**src/rtl/vpu_inst_queue.sv**
```systemverilog
// Vector instruction queue.
// A small in-order FIFO between the decode buffer and the vector execution units.
// It holds decoded uOPs in a circular buffer of DEPTH entries.
// Reset and flush both empty the queue.
// There is no bypass path: a uOP is visible at the head one cycle after it is accepted.

package vpu_inst_queue_pkg;

   // Decoded vector micro-operation as produced by the decode stage.
   typedef struct packed {
      logic [5:0]  opcode;
      logic [2:0]  funct3;
      logic [4:0]  vd;
      logic [4:0]  vs1;
      logic [4:0]  vs2;
      logic        vm;
      logic [31:0] scalar;
   } VPU_uOP_t;

endpackage

module vpu_inst_queue
   import vpu_inst_queue_pkg::*;
#(
   parameter int DEPTH = 4,
   parameter int CNT_W = $clog2(DEPTH + 1)
) (
   input  logic             clk_i,
   input  logic             rst_i,
   input  logic             decode_entry_valid_i,
   input  VPU_uOP_t         decode_entry_i,
   output logic             decode_ack_o,
   output logic             issue_valid_o,
   output VPU_uOP_t         issue_uop_o,
   input  logic             issue_ready_i,
   input  logic             flush_i,
   output logic             queue_empty_o,
   output logic             queue_full_o,
   output logic [CNT_W-1:0] queue_count_o
);

   localparam int PTR_W = $clog2(DEPTH);

   // Pointers and occupancy counter (registered state).
   logic [PTR_W-1:0] wr_ptr_reg;
   logic [PTR_W-1:0] wr_ptr_next;
   logic [PTR_W-1:0] rd_ptr_reg;
   logic [PTR_W-1:0] rd_ptr_next;
   logic [CNT_W-1:0] count_reg;
   logic [CNT_W-1:0] count_next;

   // Entry storage. It is never reset, because the pointers alone define which entries are live.
   VPU_uOP_t         mem [DEPTH];
   logic [DEPTH-1:0] entry_we;

   // Status flags and handshake qualifiers.
   logic full;
   logic empty;
   logic push;
   logic pop;

   // The status flags come only from the counter, so no input reaches them combinationally.
   assign full  = (count_reg == CNT_W'(DEPTH));
   assign empty = (count_reg == '0);

   // Acceptance looks only at the registered full flag.
   // A full queue therefore never accepts in the same cycle as it pops; the ack returns one cycle later.
   assign push = decode_entry_valid_i && !full && !flush_i;
   assign pop  = !empty && issue_ready_i && !flush_i;

   assign decode_ack_o  = push;
   assign issue_valid_o = !empty;
   assign issue_uop_o   = mem[rd_ptr_reg];
   assign queue_empty_o = empty;
   assign queue_full_o  = full;
   assign queue_count_o = count_reg;

   // Next-state computation for the pointers and the occupancy count.
   always_comb begin
      wr_ptr_next = wr_ptr_reg;
      rd_ptr_next = rd_ptr_reg;
      count_next  = count_reg;
      if (flush_i) begin
         wr_ptr_next = '0;
         rd_ptr_next = '0;
         count_next  = '0;
      end else begin
         if (push) begin
            wr_ptr_next = wr_ptr_reg + PTR_W'(1);
         end
         if (pop) begin
            rd_ptr_next = rd_ptr_reg + PTR_W'(1);
         end
         unique case ({push, pop})
            2'b10:   count_next = count_reg + CNT_W'(1);
            2'b01:   count_next = count_reg - CNT_W'(1);
            default: count_next = count_reg;
         endcase
      end
   end

   // State register. Reset takes priority over flush, push and pop.
   always_ff @(posedge clk_i) begin
      if (rst_i) begin
         wr_ptr_reg <= '0;
         rd_ptr_reg <= '0;
         count_reg  <= '0;
      end else begin
         wr_ptr_reg <= wr_ptr_next;
         rd_ptr_reg <= rd_ptr_next;
         count_reg  <= count_next;
      end
   end

   // One write enable per slot, and one register per slot.
   generate
      for (genvar gi = 0; gi < DEPTH; gi++) begin : g_entry
         assign entry_we[gi] = push && !rst_i && (wr_ptr_reg == PTR_W'(gi));

         // Capture the incoming uOP into this slot when the write pointer selects it.
         always_ff @(posedge clk_i) begin
            if (entry_we[gi]) begin
               mem[gi] <= decode_entry_i;
            end
         end
      end
   endgenerate

endmodule

```
**config.mk**
```make
export PLATFORM = ihp-sg13g2
export DESIGN_NAME = vpu_inst_queue
export DESIGN_NICKNAME = d
export VERILOG_FILES = /design/src/rtl/vpu_inst_queue.sv
export SDC_FILE = /design/constraint.sdc
export NUM_CORES = 1
export LEC_CHECK = 0
export CAP_MARGIN = 30
export CORE_ASPECT_RATIO = 1.1
export CORE_MARGIN = 35
export CORE_UTILIZATION = 63
export CTS_BUF_LIST = sg13g2_buf_4
export DETAILED_ROUTE_END_ITERATION = 10
export DONT_BUFFER_PORTS = 1
export PLACE_DENSITY = 0.9
export SYNTH_ARGS = -nofsm -noshare
export SYNTH_HDL_FRONTEND = slang
export SYNTH_SLANG_ARGS = --single-unit
export TNS_END_PERCENT = 100
```
**constraint.sdc**
```tcl
create_clock -name clk_i -period 1.6 [get_ports clk_i]
set_input_delay 0.16 -clock clk_i [delete_from_list [all_inputs] [get_ports clk_i]]
set_output_delay 0.16 -clock clk_i [all_outputs]
set_load 0.01 [all_outputs]
```
-- After elaboration in Yosys (flattened, before gate mapping)
Memory sizes are Yosys's and may differ from the RTL's. A register that Yosys moved wholly into a read port is not among the register bits.
Cells that the tools add are included.
- register bits after elaboration: 7
- bits in writable memories: 228
- input bits: 62
- output and inout bits: 64
- logic and storage cells: 54
- memories: 1
- memories (name ; words ; width ; read ports ; clocked after Yosys merged registers in ; wr ports ; line ; source):
    mem ; 4 ; 57 ; 1 ; 1 ; 1 ; 53 ; VPU_uOP_t mem [DEPTH];
- add/subtract/negate cells: 4
- equality and inequality tests: 6
- multiplexer cells: 20
- reduce and logical (&&, ||, !) cells: 20
- operators with widths (operator ; count):
    57-bit two-way mux ; 3
    57-bit OR reduction ; 3
    1-bit two-way mux ; 11
    2-bit two-way mux ; 5
    1-bit logical AND ; 9
    2-bit == test (second input constant) ; 3
    3-bit one-hot mux with 2 select lines ; 1
    2-bit by 1-bit adder with 2-bit output (second input constant) ; 2
    2-bit by 1-bit == test with 1-bit output (second input constant) ; 2
    1-bit zero test ; 4
    3-bit by 1-bit adder with 3-bit output (second input constant) ; 1
    3-bit == test (second input constant) ; 1
    3-bit zero test ; 1
    3-bit by 1-bit subtractor with 3-bit output (second input constant) ; 1
    2-bit zero test ; 1
    2-bit nonzero test ; 1
    2-bit OR reduction ; 1

-- Depth between registers and ports, before layout
Gate-level depths: netlist of run 1.
- depth after elaboration: 12
- mapped depth: 9
- gate-level depth less buffers: 5

-- Worst setup path before layout of run 1
No wires, ideal clock.
- kind: flip-flop to flip-flop
- from: reg count_reg[1], in the netlist queue_count_o[1]
- to: mem mem[3][26] in the netlist's numbering
- setup time: 0.118 ns
- data arrival time: 1.060 ns
- data required time: 1.482 ns
- slack: 0.422 ns
- stages on the path, launching flop included: 10
- buffers on the path: 4
- clock period less this slack: 1.178 ns
- cell sequence: dfrbpq_1 > buf_8 > nor2_2 > a21o_1 > inv_2 > nand4_1 > buf_2 > buf_8 > buf_8 > mux2_1
- longest elaborated chain between the ends: 12
- elaborated cells between the ends (all ways): 28
- those cells by class: eq/ne (1); mux (16); reduce/logical (11)
- RTL lines (element ; line ; source):
    from (decl) ; 49 ; logic [CNT_W-1:0] count_reg;
    from (signal assigned) ; 111 ; count_reg <= count_next;
    3-bit == test (*) ; 63 ; assign full = (count_reg == CNT_W'(DEPTH));
    1-bit zero test (*) ; 68 ; assign push = decode_entry_valid_i && !full && !flush_i;
    1-bit logical AND (*) (2 in series) ; 68 ;
    net decode_ack_o ; 32 ; output logic decode_ack_o,
    1-bit logical AND (*) ; 118 ; assign entry_we[gi] = push && !rst_i && (wr_ptr_reg == PTR_W'(gi));
    1-bit logical AND ; 118 ;
    1-bit two-way mux ; 122 ; if (entry_we[gi]) begin
    1-bit two-way mux (implied by the code) ; 123 ; mem[gi] <= decode_entry_i;
    57-bit OR reduction (no line) ; - ;
    2-bit two-way mux (no line) / 1-bit two-way mux (equally long branches) (3 in series) ; - ;
    to (decl) ; 53 ;
The timed path passes the listed nets; every way through them passes the cells marked *.

==> results of run 1 <==
[how the worst max path moves through the flow]
stage                                        from              endpoint  depth (start not counted)
floorplan           queue_count_o[1]$_SDFFE_PP0P_  mem[3][26]$_DFFE_PP_                          9
global placement                          flush_i  mem[0][22]$_DFFE_PP_                          6
detailed placement  queue_count_o[1]$_SDFFE_PP0P_  mem[3][47]$_DFFE_PP_                          8
CTS                                          flop       issue_uop_o[24]                          3
global route                                 flop       issue_uop_o[17]                          3
finish                                       flop       issue_uop_o[17]                          3
[metrics by stage]
stage | instance area, um^2 | worst slack, ps | util [%]
finish | 22550 | 93.89 | 76.63
global route | 22550 | 12.64 | 76.63
CTS | 22540 | 42.18 | 76.62
detailed placement | 20740 | 198.0 | 70.48
global placement | 20740 | 223.0 | 70.48
floorplan | 20800 | 422.4 | -
[routing by layer]
layer	track usage [%]	up-vias
Metal2	21.25	2838
Metal3	11.31	74
Metal1	-	3061
Metal4	0.02850	0
Metal5	0	-
[power breakdown]
part | switching [W] | internal [W] | total (W)
registers | 0.000224 | 0.00873 | 0.00896
logic | 0.000471 | 0.000617 | 0.00109
clock network | 0.00138 | 0.00117 | 0.00255
total | 0.00207 | 0.0105 | 0.0126
[cell usage in the layout (no fill, tap or decap), drive strengths merged, types with 8 or more instances in the layout]
master and instances:
tiehi 237, dfrbpq 237, mux2 231, buf 118, dlygate4sd3 60, mux4 57, inv 23, nor2 8
[cell type report]
class                           count  share of cell area, %
Clock buffer                       49                  3.155
Clock inverter                     18                 0.4909
Timing Repair Buffer              129                  7.018
Tie cell                          237                  7.629
Multi-Input combinational cell    327                  30.07
Inverter                            5                 0.1288
Sequential cell                   237                  51.51
[cell families after synthesis]
| logic type | after synthesis | synth area share [%] |
|---|---|---|
| buffers and inverters | 53 | 3.612 |
| multiplexers | 288 | 33.34 |
| flip-flops | 237 | 60.83 |
| AO/OA/AOI/OAI | 5 | 0.2757 |
| XOR/XNOR | 5 | 0.3802 |
| other | 1 | 0.03802 |
| AND/OR/NAND/NOR | 29 | 1.530 |
[critical path, delay by kind of cell, from the launching register on]
kind                   cells  cell delay (ps)
flip-flops                 1              240
buffers and inverters      2              480
multiplexers               1              260
[timing repair]
| item | 4_1_cts | 5_1_grt |
|---|---|---|
| hold endpoints to repair | 234 | 0 |
| gates resized for setup | 2 | 2 |
| setup endpoints to repair | 23 | 5 |
| hold buffers | 60 | 0 |
==> results_dict.tcl, run 1 <==
set metrics [dict create \
    period_needed_ps 1506 \
    synth.most_common_cell "dfrbpq_1" \
    dp.cells 875 \
    top_layer_used "Metal4" \
    coreArea_um2 29420 \
    largest_reg_flops 228 \
    drtPass1Iterations 4 \
    synth_ff_type "dfrbpq_1" \
    maxCapViolCount 0 \
    synth_area_leader_cell "dfrbpq_1" \
    multi_input_area_um2 6780 \
    max_freq_mhz 664.0 \
    cp_max_fo 6 \
    r2r_end "mem[3][47]$_DFFE_PP_" \
    regMostFlops "mem" \
    place.gp.congestion 0.5288 \
    avgViaCountPerCell 5.961 \
    critPathKind "flop to primary output" \
    fillCellCount 1032 \
    netlist_top_cells_area "dfrbpq_1 (61%), mux2_1 (22%), mux4_1 (11%), buf_8 (1.7%), buf_2 (0.67%)" \
    power.density_nw_per_um2 558.4 \
    rsz0062_at_grt "no" \
    die_x_um 236.0 \
    gr-total-overflow 0 \
    wl_metal3_mm 14.60 \
    synth-seq-cells 237 \
    worstHoldPathType "input pin to flop" \
    grt_pass1_wl_mm 53.78 \
    max_slew_margin_pct 88.81 \
    reg2reg_depth 8 \
    syn_area_um2 19090 \
    setup_tns_ps 0 \
    hold_violations 0 \
    clockBufferDepth 3 \
    num_io_pins 126 \
    tightest_slew_ps 280.5 \
    ff_latch_area_um2 11610 \
    yosys_warnings 1 \
    wl_metal2_mm 21.12 \
    status "completed" \
    track_usage_pct 7.911 \
    cts_setup_buffers 0 \
    path_cells "buf_1 -> buf_1 -> mux4_1" \
    p_leak_nw 596.6 \
    drv_fanout 0 \
    hold_ws_ps 4.725 \
    metal4WireLength_um 367 \
    clock-sinks 237 \
    cp-start-kind "flop" \
    start_util_pct 64.88 \
    cp.arrival_ps 1350 \
    insertion_delay_ps 370 \
    die_height_um 252.6 \
    setup-violations-final 0 \
    critical_path.slowest_cell "buf_1" \
    path_clk_slew_ps 50 \
    syn_inst 618 \
    ys_seq_area_share_pct 60.83 \
    cpMostUsedCell "buf_1" \
    end_kind "primary output" \
    slew_violations 0 \
    dr_total_vias 5973 \
    grt_max_degree 9 \
    diodes 0 \
    cts_made_buffers 48 \
    drc 0 \
    cts_tree "built" \
    dp_hpwl_mm 26.95 \
    finalNetCount 1047 \
    clock-skew-final_ps 11.66 \
    power_w 0.01259 \
    ir_worst_vdd_mv 6.816 \
    grt_pass1_vias 6670 \
    r2r_start "queue_count_o[1]$_SDFFE_PP0P_" \
    hold_depth 4 \
    drive_above_1_share_pct 9.182 \
    antenna_found_initial 0 \
    dieArea_um2 59590 \
    finalWirelength_mm 36.09 \
    routedWlPerCell_um 36.02 \
    synthTopCellsByCount "dfrbpq_1 (237), mux2_1 (231), mux4_1 (57)" \
    crit_required_ps 1440 \
    num_rows 47 \
    cts.htree.levels 3 \
    detail-route-antenna-nets 0 \
    avgSynthCellArea_um2 30.89 \
    layoutNonFillerInstCount 1002 \
    port_buffers 0 \
    max_stage_delay_ps 260 \
    netlist-cell-type-count 29 \
    rrSetupSlack_ps 190 \
    syn2layout_area_growth_pct 18.12 \
    synth.top_cell.area_share_pct 60.83 \
    tapCellCount 0 \
    hold_end "wr_ptr_reg[1]$_SDFFE_PP0P_" \
    post-route-period-util_pct 94.13 \
    first_iter_violations 317 \
    clockRootBuffer "buf_4" \
    hp-start "decode_entry_valid_i" \
]
(Power assumes the default switching activity.)
==> run 2: changes to the inputs <==
--- a/config.mk
+++ b/config.mk
@@ -12,6 +12,7 @@
 export CTS_BUF_LIST = sg13g2_buf_4
 export DETAILED_ROUTE_END_ITERATION = 10
 export DONT_BUFFER_PORTS = 1
+export MAX_ROUTING_LAYER = Metal4
 export PLACE_DENSITY = 0.9
 export SYNTH_ARGS = -nofsm -noshare
 export SYNTH_HDL_FRONTEND = slang
==> results_dict.tcl, run 2 (synthesized netlist as in run 1, its figures left out) <==
set metrics [dict create \
    status "completed" \
    cts_setup_buffers 0 \
    end_kind "primary output" \
    dp.cells 875 \
    tapCellCount 0 \
    clock-sinks 237 \
    clockRootBuffer "buf_4" \
    crit_path_end "issue_uop_o[17]" \
    setup-violations-final 0 \
    cts_tree "built" \
    track_usage_pct 10.89 \
    cp.arrival_ps 1320 \
    drtPass1Iterations 4 \
    dieArea_um2 59590 \
    port_buffers 0 \
    cts.htree.levels 3 \
    regMostFlops "mem" \
    avgViaCountPerCell 6.008 \
    insertion_delay_ps 380 \
    layout_common_cells "tiehi (237), dfrbpq_1 (236), mux2_1 (231)" \
    rrSetupSlack_ps 190 \
    syn2layout_area_growth_pct 18.12 \
    maxCapViolCount 0 \
    rsz0062_at_grt "no" \
    crit_required_ps 1440 \
    routedWlPerCell_um 36.14 \
    grt_pass1_wl_mm 54.01 \
    r2r_end "mem[3][47]$_DFFE_PP_" \
    finalWirelength_mm 36.21 \
    post-route-period-util_pct 92.70 \
    first_iter_violations 312 \
    slew_violations 0 \
    drive_above_1_share_pct 9.182 \
    layout_commonest_cell "tiehi" \
    critical_path.slowest_cell "buf_1" \
    cts_made_buffers 48 \
    gr-total-overflow 0 \
    final_core_util_pct 76.63 \
    max_stage_delay_ps 250 \
    cp-start-kind "flop" \
    critPathKind "flop to primary output" \
    num_io_pins 126 \
    coreArea_um2 29420 \
    p_leak_nw 596.6 \
    tightest_slew_ps 279.8 \
    setup_tns_ps 0 \
    worstHoldPathType "input pin to flop" \
    antenna_found_initial 0 \
    period_needed_ps 1483 \
    hold_violations 0 \
    start_util_pct 64.88 \
    ir_worst_vdd_mv 6.787 \
    final_area_um2 22550 \
    dp_hpwl_mm 26.95 \
    reg2reg_depth 8 \
    finalNetCount 1047 \
    clockBufferDepth 3 \
    max_slew_margin_pct 88.84 \
    place.gp.congestion 0.6562 \
    die_height_um 252.6 \
    detail-route-antenna-nets 0 \
    cp_max_fo 6 \
    path_clk_slew_ps 50 \
    postPlaceCellArea_um2 20740 \
    clock-skew-final_ps 12.52 \
    largest_reg_flops 228 \
    drc 0 \
    path_cells "buf_1 -> buf_1 -> mux4_1" \
    dr_total_vias 6020 \
    num_rows 47 \
    layoutNonFillerInstCount 1002 \
    grt_max_degree 9 \
    max_freq_mhz 674.2 \
    die_x_um 236.0 \
    cpMostUsedCell "buf_1" \
    grt_pass1_vias 6689 \
    diodes 0 \
    power.density_nw_per_um2 558.5 \
    drv_fanout 0 \
    hold_ws_ps 12.94 \
    r2r_start "queue_count_o[1]$_SDFFE_PP0P_" \
]
run 2: cell counts in the layout (fill, tap and decap cells not counted):
Identical to the previous run, type by type.
run 2: per-layer routing:
layer   vias up  GRT usage, %  wire length, um
Metal1     3059             -                -
Metal2     2884         21.22            21260
Metal3       77         11.30            14530
Metal4        0       0.04987              425
Metal5        -             -                0
run 2: power breakdown:
group          switching (W)  internal [W]  total, W
clock                0.00138       0.00117   0.00255
combinational       0.000473      0.000617   0.00109
sequential          0.000224       0.00873   0.00896
total                0.00207        0.0105    0.0126
run 2: what timing repair did:
item / CTS / global route
gates cloned: 0 / 0
gates resized for setup: 2 / 2
pin swaps: 0 / 0
hold buffers: 60 / 0
endpoints found under the setup margin: 23 / 5
endpoints found under the hold margin: 234 / 0
run 2: area by class of cell:
class / count / area [um^2]
Clock buffer: 49 / 711.2
Clock inverter: 18 / 110.7
Fill cell: 1032 / 6875
Inverter: 5 / 29.03
Multi-Input combinational cell: 327 / 6780
Sequential cell: 237 / 11610
Tie cell: 237 / 1720
Timing Repair Buffer: 129 / 1582
run 2: worst min-delay path by stage:
| stage | cells past startpoint | from | end | slack (ps) |
|---|---|---|---|---|
| 3_3_place_gp | 1 | decode_entry_i[28] | mem[2][28]$_DFFE_PP_ | 290 |
| 5_1_grt | 4 | decode_entry_valid_i | wr_ptr_reg[1]$_SDFFE_PP0P_ | 10 |
| 2_1_floorplan | 1 | decode_entry_i[0] | mem[0][0]$_DFFE_PP_ | 290 |
| 6_report | 4 | decode_entry_valid_i | wr_ptr_reg[1]$_SDFFE_PP0P_ | 10 |
| 4_1_cts | 4 | decode_entry_valid_i | wr_ptr_reg[1]$_SDFFE_PP0P_ | 2 |
| 3_5_place_dp | 1 | decode_entry_i[28] | mem[2][28]$_DFFE_PP_ | 290 |
run 2: critical path: cells and delay by family (launching register included):
family	cells	cell delay [ps]
muxes	1	250
buffers and inverters	2	470
DFF	1	240
run 2: through the flow:
step | total power, W | worst slack [ps]
detailed placement | 0.01000 | 198.0
floorplan | 0.009733 | 422.4
global route | 0.01296 | 18.65
finish | 0.01259 | 116.7
global placement | 0.009931 | 223.0
CTS | 0.01257 | 42.18
==> run 3: changes to the inputs <==
--- a/config.mk
+++ b/config.mk
@@ -6,14 +6,16 @@
 export NUM_CORES = 1
 export LEC_CHECK = 0
 export CAP_MARGIN = 30
+export CELL_PAD_IN_SITES_DETAIL_PLACEMENT = 0
+export CELL_PAD_IN_SITES_GLOBAL_PLACEMENT = 1
 export CORE_ASPECT_RATIO = 1.1
 export CORE_MARGIN = 35
-export CORE_UTILIZATION = 63
+export CORE_UTILIZATION = 55
 export CTS_BUF_LIST = sg13g2_buf_4
 export DETAILED_ROUTE_END_ITERATION = 10
 export DONT_BUFFER_PORTS = 1
 export MAX_ROUTING_LAYER = Metal4
-export PLACE_DENSITY = 0.9
+export PLACE_DENSITY = 0.89
 export SYNTH_ARGS = -nofsm -noshare
 export SYNTH_HDL_FRONTEND = slang
 export SYNTH_SLANG_ARGS = --single-unit
==> results_dict.tcl, run 3 (synthesized netlist as in run 1, its figures left out) <==
set metrics [dict create \
    status "completed" \
    track_usage_pct 9.548 \
    dp_hpwl_mm 26.50 \
    drc 0 \
    layoutNonFillerInstCount 1010 \
    setup-violations-final 0 \
    r2r_end "mem[1][32]$_DFFE_PP_" \
    tightest_slew_ps 271.9 \
    clockBufferDepth 3 \
    critical_path.slowest_cell "mux4_1" \
    crit_required_ps 1440 \
    r2r_start "wr_ptr_reg[0]$_SDFFE_PP0P_" \
    regMostFlops "mem" \
    drive_above_1_share_pct 9.010 \
    end_kind "primary output" \
    cts.htree.levels 3 \
    coreArea_um2 33480 \
    clock-skew-final_ps 7.631 \
    rsz0062_at_grt "no" \
    cp_top_family "multiplexers" \
    dp.cells 874 \
    ir_worst_vdd_mv 3.513 \
    max_slew_margin_pct 89.16 \
    finalNetCount 1049 \
    finalWirelength_mm 34.72 \
    routedWlPerCell_um 34.37 \
    drtPass1Iterations 4 \
    cp_max_fo 7 \
    gr-total-overflow 0 \
    cts_made_buffers 48 \
    final_area_um2 22660 \
    grt_max_degree 9 \
    worstHoldPathType "input pin to flop" \
    syn2layout_area_growth_pct 18.72 \
    critPathKind "flop to primary output" \
    detail-route-antenna-nets 0 \
    drv_fanout 0 \
    rrSetupSlack_ps 220 \
    insertion_delay_ps 380 \
    power.density_nw_per_um2 555.9 \
    place.gp.congestion 0.6370 \
    worst-path-buf-inv 1 \
    start_util_pct 57.02 \
    layout_common_cells "tiehi (237), dfrbpq_1 (235), mux2_1 (231)" \
    die_height_um 265.4 \
    slew_violations 0 \
    maxCapViolCount 0 \
    hold_depth 4 \
    antenna_found_initial 0 \
    grt_pass1_wl_mm 52.11 \
    port_buffers 0 \
    path_clk_slew_ps 50 \
    p_leak_nw 831.5 \
    max_stage_delay_ps 350 \
    hp-start "decode_entry_valid_i" \
    path_cells "buf_2 -> mux4_1" \
    largest_reg_flops 228 \
    cp-start-kind "flop" \
    dr_total_vias 5886 \
    hold_end "wr_ptr_reg[1]$_SDFFE_PP0P_" \
    die_x_um 247.6 \
    diodes 0 \
    grt_pass1_vias 6550 \
    num_rows 50 \
    tapCellCount 0 \
    clock-sinks 237 \
    first_iter_violations 348 \
    post-route-period-util_pct 88.80 \
    clockRootBuffer "buf_4" \
    postPlaceCellArea_um2 20770 \
    layout_commonest_cell "tiehi" \
    hold_ws_ps 8.298 \
    reg2reg_depth 6 \
    cts_tree "built" \
    period_needed_ps 1421 \
    dieArea_um2 65710 \
    max_freq_mhz 703.9 \
    num_io_pins 126 \
    avgViaCountPerCell 5.828 \
    cp.arrival_ps 1260 \
    hold_violations 0 \
]
==> run 3: changes by cell type in the layout (fill, tap and decap cells not counted) <==
cell / change
inv_1: +6
buf_8: +4
buf_2: -3
buf_4: -3
dlygate4sd3_1: +3
buf_1: +1
dfrbpq_1: -1
dfrbpq_2: +1
==> run 3: worst register-to-register path: cells and delay by family (launching register included) <==
family,cells,stage delay [ps]
compound gates,1,130
flops,1,260
buf+inv,2,380
simple gates,2,290
mux,1,200
==> run 3: power by group <==
part	switching (W)	internal, W	total [W]
Combinational	0.000456	0.000623	0.00108
Sequential	0.000208	0.00873	0.00894
Clock	0.00140	0.00118	0.00258
Total	0.00206	0.0105	0.0126
==> run 3: worst max path at each step <==
stage | from | end | slack [ps] | cells after the start
after detailed placement | wr_ptr_reg[0]$_SDFFE_PP0P_ | mem[1][17]$_DFFE_PP_ | 150 | 6
final | flop | issue_uop_o[30] | 180 | 2
after global routing | wr_ptr_reg[0]$_SDFFE_PP0P_ | mem[1][32]$_DFFE_PP_ | 30 | 6
after global placement | wr_ptr_reg[0]$_SDFFE_PP0P_ | mem[1][23]$_DFFE_PP_ | 190 | 6
after CTS | flop | issue_uop_o[38] | -10 | 2
after floorplan | queue_count_o[1]$_SDFFE_PP0P_ | mem[3][26]$_DFFE_PP_ | 420 | 9
==> run 3: cell type report <==
cell class                 count  area, um^2
clock buffer                  49       711.2
tie                          237        1720
multi-input combinational    327        6780
timing repair buffer         131        1662
fill                        1411       10820
inverter                       5       29.03
clock inverter                24       143.3
sequential                   237       11610
==> run 3: routing by layer <==
layer | vias to the layer above | wire [um] | GRT usage (%)
Metal1 | 3082 | - | -
Metal2 | 2730 | 19200 | 17.66
Metal3 | 74 | 14950 | 10.64
Metal4 | 0 | 562 | 0.05257
Metal5 | - | 0 | -
==> run 3: stage by stage <==
| stage | setup slack [ps] | util, % | setup TNS, ps | total power (W) |
|---|---|---|---|---|
| floorplan | 422.4 | - | 0 | 0.009733 |
| global placement | 185.2 | 62.03 | 0 | 0.009939 |
| detailed placement | 147.9 | 62.03 | 0 | 0.01000 |
| CTS | -10.93 | 67.51 | -18.38 | 0.01265 |
| global route | 29.56 | 67.69 | 0 | 0.01301 |
| finish | 179.3 | 67.69 | 0 | 0.01260 |
==> run 3: what timing repair did <==
| item | CTS | global route |
|---|---|---|
| endpoints found under the hold margin | 234 | 2 |
| hold buffers | 60 | 3 |
| setup buffers | 0 | 0 |
| resized for setup | 0 | 4 |
| gates cloned | 0 | 0 |
| endpoints found under the setup margin | 3 | 45 |
